--- src/rtl/ud_direction_decoder_pkg.sv ---
// Shared types and glyph constants for the up/down counter display and its direction decoder.
package ud_direction_decoder_pkg;

  typedef enum logic [1:0] {StIdle, StTrack, StLocked, StErr} state_e;

  typedef enum logic [1:0] {StepUp, StepDown, StepHold, StepBad} step_e;

  // Segments a..g map to bits 0..6, active-high.
  localparam logic [6:0] SEG_U    = 7'b0111110;
  localparam logic [6:0] SEG_D    = 7'b1011110;
  localparam logic [6:0] SEG_DASH = 7'b1000000;
  localparam logic [6:0] SEG_E    = 7'b1111001;

endpackage

--- src/rtl/ud_step_classify.sv ---
// Classifies the modular difference between two successive count samples.
module ud_step_classify
  import ud_direction_decoder_pkg::*;
#(
  parameter int unsigned W = 4
) (
  input  logic [W-1:0] prev,
  input  logic [W-1:0] count_in,
  output step_e        step
);

  logic [W-1:0] delta;

  // Modular subtraction makes 15->0 an UP step and 0->15 a DOWN step.
  assign delta = count_in - prev;

  always_comb begin
    step = StepBad;
    if (delta == W'(1)) begin
      step = StepUp;
    end else if (delta == {W{1'b1}}) begin
      step = StepDown;
    end else if (delta == '0) begin
      step = StepHold;
    end
  end

endmodule

--- src/rtl/ud_direction_decoder.sv ---
// Recovers counting direction from a sampled up/down count stream and flags illegal jumps.
module ud_direction_decoder
  import ud_direction_decoder_pkg::*;
#(
  parameter int unsigned W      = 4,
  parameter int unsigned LOCK_N = 3,
  parameter int unsigned C      = 8
) (
  input  logic         cp,
  input  logic         reset,
  input  logic         in_valid,
  input  logic [W-1:0] count_in,
  output logic         dir,
  output logic         locked,
  output logic         err,
  output logic [C-1:0] step_cnt,
  output logic [6:0]   display
);

  localparam logic [3:0]   LockN    = 4'(LOCK_N);
  localparam logic [C-1:0] StepMax  = '1;
  // A lock threshold wider than the counter starts it saturated.
  localparam logic [C-1:0] LockInit = (LOCK_N >= (1 << C)) ? StepMax : C'(LOCK_N);

  state_e       state_q, state_d;
  logic [W-1:0] prev_q, prev_d;
  logic         cand_q, cand_d;
  logic [3:0]   run_len_q, run_len_d;
  logic         dir_q, dir_d;
  logic         locked_q, locked_d;
  logic         err_q, err_d;
  logic [C-1:0] step_cnt_q, step_cnt_d;
  logic [6:0]   display_q, display_d;

  step_e        step;
  logic         step_up;
  logic         cand_n;
  logic [3:0]   run_n;

  ud_step_classify #(
    .W(W)
  ) u_classify (
    .prev     (prev_q),
    .count_in (count_in),
    .step     (step)
  );

  assign step_up = (step == StepUp);

  always_comb begin
    state_d    = state_q;
    prev_d     = prev_q;
    cand_d     = cand_q;
    run_len_d  = run_len_q;
    dir_d      = dir_q;
    locked_d   = locked_q;
    err_d      = err_q;
    step_cnt_d = step_cnt_q;
    display_d  = display_q;
    cand_n     = cand_q;
    run_n      = run_len_q;

    if (in_valid) begin
      prev_d = count_in;
      unique case (state_q)
        StIdle, StErr: begin
          state_d   = StTrack;
          run_len_d = '0;
          err_d     = 1'b0;
          display_d = SEG_DASH;
        end
        StTrack: begin
          if (step == StepUp || step == StepDown) begin
            if (step_up == cand_q && run_len_q != '0) begin
              run_n = run_len_q + 4'd1;
            end else begin
              cand_n = step_up;
              run_n  = 4'd1;
            end
            cand_d    = cand_n;
            run_len_d = run_n;
            if (run_n >= LockN) begin
              state_d    = StLocked;
              dir_d      = cand_n;
              locked_d   = 1'b1;
              step_cnt_d = LockInit;
              display_d  = cand_n ? SEG_U : SEG_D;
            end
          end else if (step == StepBad) begin
            state_d    = StErr;
            err_d      = 1'b1;
            locked_d   = 1'b0;
            step_cnt_d = '0;
            display_d  = SEG_E;
          end
        end
        StLocked: begin
          if (step == StepUp || step == StepDown) begin
            if (step_up == dir_q) begin
              if (step_cnt_q != StepMax) step_cnt_d = step_cnt_q + C'(1);
            end else begin
              state_d    = StTrack;
              locked_d   = 1'b0;
              step_cnt_d = '0;
              cand_d     = step_up;
              run_len_d  = 4'd1;
              display_d  = SEG_DASH;
            end
          end else if (step == StepBad) begin
            state_d    = StErr;
            err_d      = 1'b1;
            locked_d   = 1'b0;
            step_cnt_d = '0;
            display_d  = SEG_E;
          end
        end
        default: state_d = StIdle;
      endcase
    end
  end

  always_ff @(posedge cp or negedge reset) begin
    if (!reset) begin
      state_q    <= StIdle;
      prev_q     <= '0;
      cand_q     <= 1'b0;
      run_len_q  <= '0;
      dir_q      <= 1'b0;
      locked_q   <= 1'b0;
      err_q      <= 1'b0;
      step_cnt_q <= '0;
      display_q  <= SEG_DASH;
    end else begin
      state_q    <= state_d;
      prev_q     <= prev_d;
      cand_q     <= cand_d;
      run_len_q  <= run_len_d;
      dir_q      <= dir_d;
      locked_q   <= locked_d;
      err_q      <= err_d;
      step_cnt_q <= step_cnt_d;
      display_q  <= display_d;
    end
  end

  assign dir      = dir_q;
  assign locked   = locked_q;
  assign err      = err_q;
  assign step_cnt = step_cnt_q;
  assign display  = display_q;

endmodule

--- config.mk ---
export PLATFORM = ihp-sg13g2
export DESIGN_NAME = ud_direction_decoder
export DESIGN_NICKNAME = d
export VERILOG_FILES = /design/src/rtl/ud_direction_decoder_pkg.sv /design/src/rtl/ud_step_classify.sv /design/src/rtl/ud_direction_decoder.sv
export SDC_FILE = /design/constraint.sdc
export NUM_CORES = 1
export LEC_CHECK = 0
export ABC_AREA = 1
export CORE_MARGIN = 20
export CORE_UTILIZATION = 45
export CTS_BUF_LIST = sg13g2_buf_4
export CTS_CLUSTER_DIAMETER = 100
export DETAILED_ROUTE_END_ITERATION = 12
export DONT_BUFFER_PORTS = 1
export SYNTH_ARGS = -nofsm -noshare
export SYNTH_HDL_FRONTEND = slang
export SYNTH_HIERARCHICAL = 1
export SYNTH_SLANG_ARGS = --single-unit
--- constraint.sdc ---
create_clock -name cp -period 2.7 [get_ports cp]
set_input_delay 0.81 -clock cp [delete_from_list [all_inputs] [get_ports cp]]
set_output_delay 0.81 -clock cp [all_outputs]
set_load 0.005 [all_outputs]
==> results of run 1 <==
==> through the flow <==
| step | utilization (%) | worst slack, ns | total power [mW] | area [sq um] | hold WS [ns] |
|---|---|---|---|---|---|
| after detailed placement | 47.78 | 0.1625 | 1.124 | 3222 | 0.2920 |
| after CTS | 49.96 | 0.4043 | 1.358 | 3369 | 0.3023 |
| final | 49.96 | 0.3967 | 1.343 | 3369 | 0.2980 |
| after global placement | 47.78 | 0.1928 | 1.119 | 3222 | 0.2859 |
| after floorplan | - | 0.2458 | 1.060 | 3260 | 0.2674 |
| after global routing | 49.96 | 0.1602 | 1.434 | 3369 | 0.3370 |
==> cells by family (layout without fill, tap and decap cells) <==
family	count (synthesis)	in the layout
AO/OA/AOI/OAI	49	49
buffers and inverters	30	46
flip-flops	29	29
AND/OR/NAND/NOR	97	97
multiplexers	4	4
XOR/XNOR	12	12
==> layout by cell type (no fill, tap or decap) <==
cell type	netlist	final
a221oi_1	2	2
nor3_1	2	2
buf_4	2	9
nand2_1	35	35
xor2_1	5	5
a22oi_1	6	6
nor2_1	14	14
inv_2	1	1
xnor2_1	7	7
nand4_1	2	2
a21oi_2	1	1
a21o_1	2	2
o21ai_1	29	29
nor2b_2	3	3
mux2_1	4	4
inv_1	23	26
nand3b_1	2	2
a21oi_1	9	9
nor2b_1	7	7
nand2b_1	4	4
inv_4	2	2
nor2_2	6	6
nor3_2	3	3
nand3_1	10	10
buf_2	0	1
buf_1	0	7
dfrbpq_1	29	29
nand2_2	9	9
==> sequential cells by signal, summed over array words and instances (netlist names) <==
name and cells:
step_cnt 8, display 7, prev_q 4, run_len_q 4, state_q 2, cand_q 1
dir 1, err 1, locked 1
==> layout make-up <==
| type | instances | area, sq um | share of cell area, % |
|---|---|---|---|
| Clock buffer | 9 | 130.6 | 3.877 |
| Clock inverter | 3 | 16.33 | 0.4847 |
| Inverter | 26 | 154.2 | 4.577 |
| Multi-Input combinational cell | 162 | 1588 | 47.12 |
| Sequential cell | 29 | 1421 | 42.16 |
| Timing Repair Buffer | 8 | 59.88 | 1.777 |
==> tightest hold or removal path, cell delays in order (launching register included) <==
cell and delay (ns):
dfrbpq_1 0.18, nand2_1 0.04, o21ai_1 0.05
==> worst paths after layout <==
| check | from | end | slack, ns | cells after the start |
|---|---|---|---|---|
| worst min-delay path | display[6]$_DFFE_PN1P_ | display[6]$_DFFE_PN1P_ | 0.30 | 2 |
| worst max-delay path | count_in[1] | step_cnt[0]$_DFFE_PN0P_ | 0.40 | 17 |
| min in group asynchronous | reset | step_cnt[5]$_DFFE_PN0P_ | 0.69 | 0 |
| worst min register to register | display[6]$_DFFE_PN1P_ | display[6]$_DFFE_PN1P_ | 0.30 | 2 |
| worst max register to register | prev_q[1]$_DFFE_PN0P_ | step_cnt[0]$_DFFE_PN0P_ | 0.77 | 16 |
| max in group asynchronous | reset | dir$_DFFE_PN0P_ | 1.99 | 0 |
==> power by group through the flow <==
stage               Sequential (mW)  Combinational (mW)  Clock (mW)
CTS                           0.791               0.331       0.236
finish                        0.786               0.330       0.228
floorplan                     0.769               0.291           0
global route                  0.800               0.380       0.254
global placement              0.794               0.326           0
detailed placement            0.797               0.328           0
==> layer usage <==
layer | routed length (um) | vias to the layer above | track usage [%] | part of all wire (%)
Metal2 | 2804 | 624 | 12.30 | 53
Metal1 | - | 785 | - | -
Metal4 | 41 | 0 | 0 | 0.78
Metal3 | 2399 | 5 | 8.755 | 46
Metal5 | 0 | - | 0 | 0
==> qor.yml, run 1 <==
status: "complete, no violations"
yosysMostFrequentCell: "nand2_1"
path_buf_inv: 4
worst_setup_path_start_kind: "primary input"
area_delta_synth_final_pct: 3.339
synth-xor-area-share_pct: 5.343
insertion_delay_ns: 0.22
tns_ns: 0
seqPwrFrac_pct: 58.5
p_comb_share_pct: 24.5
synth_comb_area_leader: "simple AND/OR/NAND/NOR gates"
yosys.area.top_type: "dfrbpq_1"
hold_viol: 0
die_area_sq_um: 15660
drcViolationCount: 0
crit_type: "in2reg"
start_util_pct: 48.35
synth_common_cells: "nand2_1, dfrbpq_1, o21ai_1"
fin_skew_ns: 0.003289
tritoncts: "done"
synth_simple_gate_area_share_pct: 26.43
synth.area.mux_share_pct: 2.226
p_leak_nw: 222.8
path_common_cell: "nand2_1"
slew_headroom_pct: 90.36
synth_compound_area_share_pct: 14.69
grt_pass1_vias: 1508
ys_ff_latch: 29
p_switching_uw: 373.1
cp_slowest_cell: "nor2_2"
synth_warnings: 4
hpwl_um: 3946
grt_antenna_before_repair: 0
yosys.area.top_type_share_pct: 43.58
p_per_area_nw_per_um2: 398.7
period_share_pct: 85.31
slew_violations: 0
post_cts_resized: 0
drtAntennaViolNets: 0
io_buffers: 0
critPathMaxStageDelay_ns: 0.15
fin_cells: 237
crit_family: "simple AND/OR/NAND/NOR gates"
core_sq_um: 6744
drive_gt1_share_pct: 14.77
cp.required_ns: 2.79
wl_per_cell_um: 22.13
diodes: 0
firstDrtPassIters: 4
switching_share_pct: 27.77
syn_area_per_cell_sq_um: 14.75
grt_max_degree: 30
hold_path_class: "reg2reg"
syn_inst: 221
fill_cells: 403
critical_path_arrival_ns: 2.40
rsz0062_at_grt: "no"
max-vdd-ir-drop_uv: 6146
vias: 1414
setup_viol: 0
num_rows: 21
synth.area.top_cells: "dfrbpq_1, o21ai_1, nand2_1"
fp.dieW_um: 125.1
postCtsSetupBuffers: 0
cts-root-buf: "buf_4"
cts_sinks: 29
grtUsageTotal_pct: 5.160
cap_violations: 0
tightest_slew_ns: 0.2417
synth_nets: 228
die_h_um: 125.1
ctsHoldBuffers: 0
drt_iter0_drc: 58
cts_inserted_buffers: 9
period_needed_ns: 2.303
fin_nets: 243
synth_ff_type: "dfrbpq_1"
cp_max_fo: 8
clkPwrFrac_pct: 17.0
cts.path.max_buffers: 2
ios: 25
path_clk_slew_ns: 0.04
grt_pass1_wl_um: 8949
grt_overflow: 0
wirelength_um: 5245
end_kind: "flop"
viasPerCell: 5.966
place_inst: 225
ctsHtreeMaxLevel: 3
taps: 0
internal-power_uw: 970.0
path_cells: "inv_4, nand2_2, a21oi_2, xor2_1, nor2b_2, nand2_2, buf_1, inv_1, nand2_1, nand2_1, nand2_1, nor2_2, a21oi_1, nand2_2, buf_1, nand2_1, o21ai_1"
drv_fanout: 0
ys_seq_area_share_pct: 43.58
synth_cell_types: 28
syn_area_sq_um: 3260
max_freq_mhz: 434.2
place.gp.congestion: 0.4859
No activity file was read; power rests on OpenSTA's default activity.
==> run 2, diff against run 1 <==
clock period = 2.92 ns   (was 2.7 ns; I/O delays follow)
==> qor.yml, run 2 (synthesis results as in run 1) <==
ctsHtreeMaxLevel: 3
switching_share_pct: 27.99
insertion_delay_ns: 0.23
fill_cells: 404
finalPower_mw: 1.244
max_freq_mhz: 399.7
firstDrtPassIters: 4
crit_type: "in2reg"
grt_pass1_vias: 1425
tightest_slew_ns: 0.2534
diodes: 0
ios: 25
core_sq_um: 6744
grt_pass1_wl_um: 8424
slew_violations: 0
postCtsSetupBuffers: 0
post_cts_resized: 0
grtUsageTotal_pct: 4.959
path_clk_slew_ns: 0.04
crit_path_end: "display[5]$_DFFE_PN0P_"
tritoncts: "done"
fin_nets: 241
status: "complete, no violations"
grt_max_degree: 30
ctsHoldBuffers: 0
area_delta_synth_final_pct: 2.838
cts_inserted_buffers: 9
hpwl_um: 3928
most-common-layout-cells: "nand2_1, o21ai_1, dfrbpq_1, inv_1, nor2_1"
slew_headroom_pct: 89.90
p_switching_uw: 348.2
p_comb_share_pct: 24.6
hold_depth: 2
io_buffers: 0
tns_ns: 0
hold_viol: 0
drive_gt1_share_pct: 14.47
rsz0062_at_grt: "no"
grt_overflow: 0
die_h_um: 125.1
reg2reg_from: "prev_q[0]$_DFFE_PN0P_"
fp.dieW_um: 125.1
seqPwrFrac_pct: 58.3
fin_skew_ns: 0.004060
taps: 0
clkPwrFrac_pct: 17.2
regArea_sq_um: 1421
grt_antenna_before_repair: 0
multi_input_area_sq_um: 1588
p_per_area_nw_per_um2: 371.0
cts.path.max_buffers: 2
dpl_worst_slack_ns: 0.2040
end_kind: "flop"
num_rows: 21
crit_path_start: "count_in[1]"
worst_slack_ns: 0.4181
drcViolationCount: 0
worst_setup_path_start_kind: "primary input"
drtAntennaViolNets: 0
utilization_pct: 49.72
max-vdd-ir-drop_uv: 5366
cp_max_fo: 8
cts_sinks: 29
dpl_cell_area_sq_um: 3206
drv_fanout: 0
internal-power_uw: 895.6
regToRegSetupSlack_ns: 0.84
vias: 1408
final_common_cell: "nand2_1"
wirelength_um: 5230
place.gp.congestion: 0.4845
period_share_pct: 85.68
viasPerCell: 5.991
start_util_pct: 48.35
largest_register_ffs: 8
hold_path_class: "reg2reg"
reg2reg_depth: 16
wl_per_cell_um: 22.26
cts-root-buf: "buf_4"
drt_iter0_drc: 50
critical_path_arrival_ns: 2.60
setup_viol: 0
die_area_sq_um: 15660
cp.required_ns: 3.01
design_area_sq_um: 3353
p_leak_nw: 225.7
cap_violations: 0
r2r-end: "display[5]$_DFFE_PN0P_"
period_needed_ns: 2.502
==> run 2: cell types whose count changed in the layout (fill, tap and decap cells not counted) <==
cell   delta
buf_2     -1
buf_1     -1
==> run 2: how the worst min path moves through the flow <==
stage,startpoint,endpoint,slack (ns)
floorplan,display[6]$_DFFE_PN1P_,display[6]$_DFFE_PN1P_,0.27
global placement,display[6]$_DFFE_PN1P_,display[6]$_DFFE_PN1P_,0.28
detailed placement,display[6]$_DFFE_PN1P_,display[6]$_DFFE_PN1P_,0.29
CTS,display[6]$_DFFE_PN1P_,display[6]$_DFFE_PN1P_,0.30
global route,display[6]$_DFFE_PN1P_,display[6]$_DFFE_PN1P_,0.31
finish,display[6]$_DFFE_PN1P_,display[6]$_DFFE_PN1P_,0.29
==> run 2: final cells by class <==
class                   count  share of cell area [%]
clock buffers               9                   3.896
clock inverters             3                  0.4870
inverters                  26                   4.600
multi-input cells         162                   47.35
flip-flops and latches     29                   42.37
repair buffers              6                   1.299
==> run 2: power groups by stage <==
stage               Combinational [mW]  Sequential, mW  Clock, mW
global route                     0.346           0.739      0.235
detailed placement               0.302           0.736          0
finish                           0.306           0.725      0.214
global placement                 0.303           0.736          0
CTS                              0.305           0.731      0.219
floorplan                        0.269           0.711          0
==> run 2: per-stage QoR <==
step	instances	hold slack, ns
after floorplan	221	0.2674
after global placement	223	0.2805
after detailed placement	223	0.2914
after CTS	235	0.2967
after global routing	235	0.3100
final	235	0.2940
==> run 2: layer usage <==
layer	GRT usage (%)	share of wire (%)	up-vias	wire [um]
Metal3	8.301	45	8	2366
Metal4	0	0.34	0	18
Metal5	0	0	-	0
Metal1	-	-	781	-
Metal2	11.97	54	619	2845
==> run 2: worst max-delay path, stage by stage <==
cell     delay, ns
inv_4         0.02
nand2_2       0.05
a21oi_2       0.09
xor2_1        0.13
nor2b_2       0.13
nand2_2       0.13
nand2_2       0.06
nand2_2       0.11
nor2_2        0.13
xnor2_1       0.17
nand3_1       0.14
nand2_2       0.06
nor3_2        0.05
nor2_2        0.09
nand2_2       0.09
buf_1         0.15
o21ai_1       0.12
==> run 3, diff against run 2 <==
CORE_MARGIN = default   (was 20)
==> qor.yml, run 3 (synthesis results as in run 1) <==
fin_cells: 235
most-common-layout-cells: "nand2_1, o21ai_1, dfrbpq_1, inv_1, nor2_1"
max_freq_mhz: 385.6
area_delta_synth_final_pct: 2.838
drcViolationCount: 0
ctsHtreeMaxLevel: 3
grtUsageTotal_pct: 5.488
final_common_cell: "nand2_1"
grt_pass1_vias: 1466
path_clk_slew_ns: 0.04
worst_slack_ns: 0.3264
setup_viol: 0
critical_path_arrival_ns: 2.68
post_cts_resized: 0
drive_gt1_share_pct: 14.47
period_needed_ns: 2.594
hpwl_um: 3907
fp.dieW_um: 120.1
diodes: 0
slew_headroom_pct: 90.26
slew_violations: 0
tightest_slew_ns: 0.2443
hold_viol: 0
die_area_sq_um: 14430
vias: 1413
cts-root-buf: "buf_4"
fin_nets: 241
ios: 25
max-vdd-ir-drop_uv: 4173
fill_cells: 428
cp.required_ns: 3.01
place_inst: 223
period_share_pct: 88.82
p_per_area_nw_per_um2: 371.0
worst_setup_path_start_kind: "primary input"
grt_max_degree: 30
grt_antenna_before_repair: 0
die_h_um: 120.1
core_sq_um: 7025
finalPower_mw: 1.244
postCtsSetupBuffers: 0
status: "complete, no violations"
crit_type: "in2reg"
cts_sinks: 29
grt_pass1_wl_um: 8683
drt_iter0_drc: 65
cts_inserted_buffers: 9
insertion_delay_ns: 0.22
tritoncts: "done"
tns_ns: 0
cp_max_fo: 7
p_leak_nw: 241.9
drv_fanout: 0
firstDrtPassIters: 4
drtAntennaViolNets: 0
wl_per_cell_um: 21.96
cts.path.max_buffers: 2
largest_register_ffs: 8
dpl_cell_area_sq_um: 3206
viasPerCell: 6.013
cap_violations: 0
io_buffers: 0
wirelength_um: 5160
rsz0062_at_grt: "no"
grt_overflow: 0
dpl_worst_slack_ns: 0.1198
taps: 0
place.gp.congestion: 0.4767
start_util_pct: 46.41
hold_path_class: "reg2reg"
design_area_sq_um: 3353
end_kind: "flop"
ctsHoldBuffers: 0
num_rows: 22
fin_skew_ns: 0.006739
-- run 3: stage by stage --
step                hold slack (ns)  util, %
floorplan                    0.2674        -
global placement             0.2833    45.64
detailed placement           0.2902    45.64
CTS                          0.3013    47.73
global route                 0.3241    47.73
finish                       0.3003    47.73
-- run 3: worst max-delay path, cell delays in order --
cell	delay (ns)
inv_4	0.02
nand2_2	0.05
a21oi_2	0.10
xor2_1	0.14
nor2b_2	0.13
nand2_2	0.12
nand2_2	0.05
nand2_2	0.11
nor2_2	0.14
xnor2_1	0.17
nand3_1	0.16
nand2_2	0.06
nor3_2	0.05
nor2_2	0.10
nand2_2	0.13
buf_1	0.16
o21ai_1	0.12
-- run 3: layer usage --
metal,part of all wire [%],routed length (um),track usage (%),vias up
Metal5,0,0,0,-
Metal4,0.64,33,0,0
Metal3,46,2351,9.112,7
Metal2,54,2776,13.31,627
Metal1,-,-,-,779
-- run 3: worst paths after layout --
path / start / end / slack, ns / depth (start not counted)
hold / removal: display[6]$_DFFE_PN1P_ / display[6]$_DFFE_PN1P_ / 0.30 / 2
min in group asynchronous: reset / step_cnt[6]$_DFFE_PN0P_ / 0.75 / 0
hold reg to reg: display[6]$_DFFE_PN1P_ / display[6]$_DFFE_PN1P_ / 0.30 / 2
max in group asynchronous: reset / display[2]$_DFFE_PN0P_ / 2.14 / 0
setup reg to reg: prev_q[1]$_DFFE_PN0P_ / display[6]$_DFFE_PN1P_ / 0.76 / 16
setup / recovery: count_in[1] / display[6]$_DFFE_PN1P_ / 0.33 / 17
-- run 3: cell type report --
class	count	area, sq um	share of cell area (%)
Multi-Input combinational cell	162	1588	47.35
Sequential cell	29	1421	42.37
Inverter	26	154.2	4.600
Clock buffer	9	130.6	3.896
Timing Repair Buffer	6	43.55	1.299
Clock inverter	3	16.33	0.4870
-- run 3: power breakdown --
part           switching, mW  internal, mW  total [mW]
Sequential            0.0622         0.664       0.726
Clock                 0.0979         0.115       0.213
Combinational          0.188         0.116       0.305
Total                  0.348         0.896        1.24
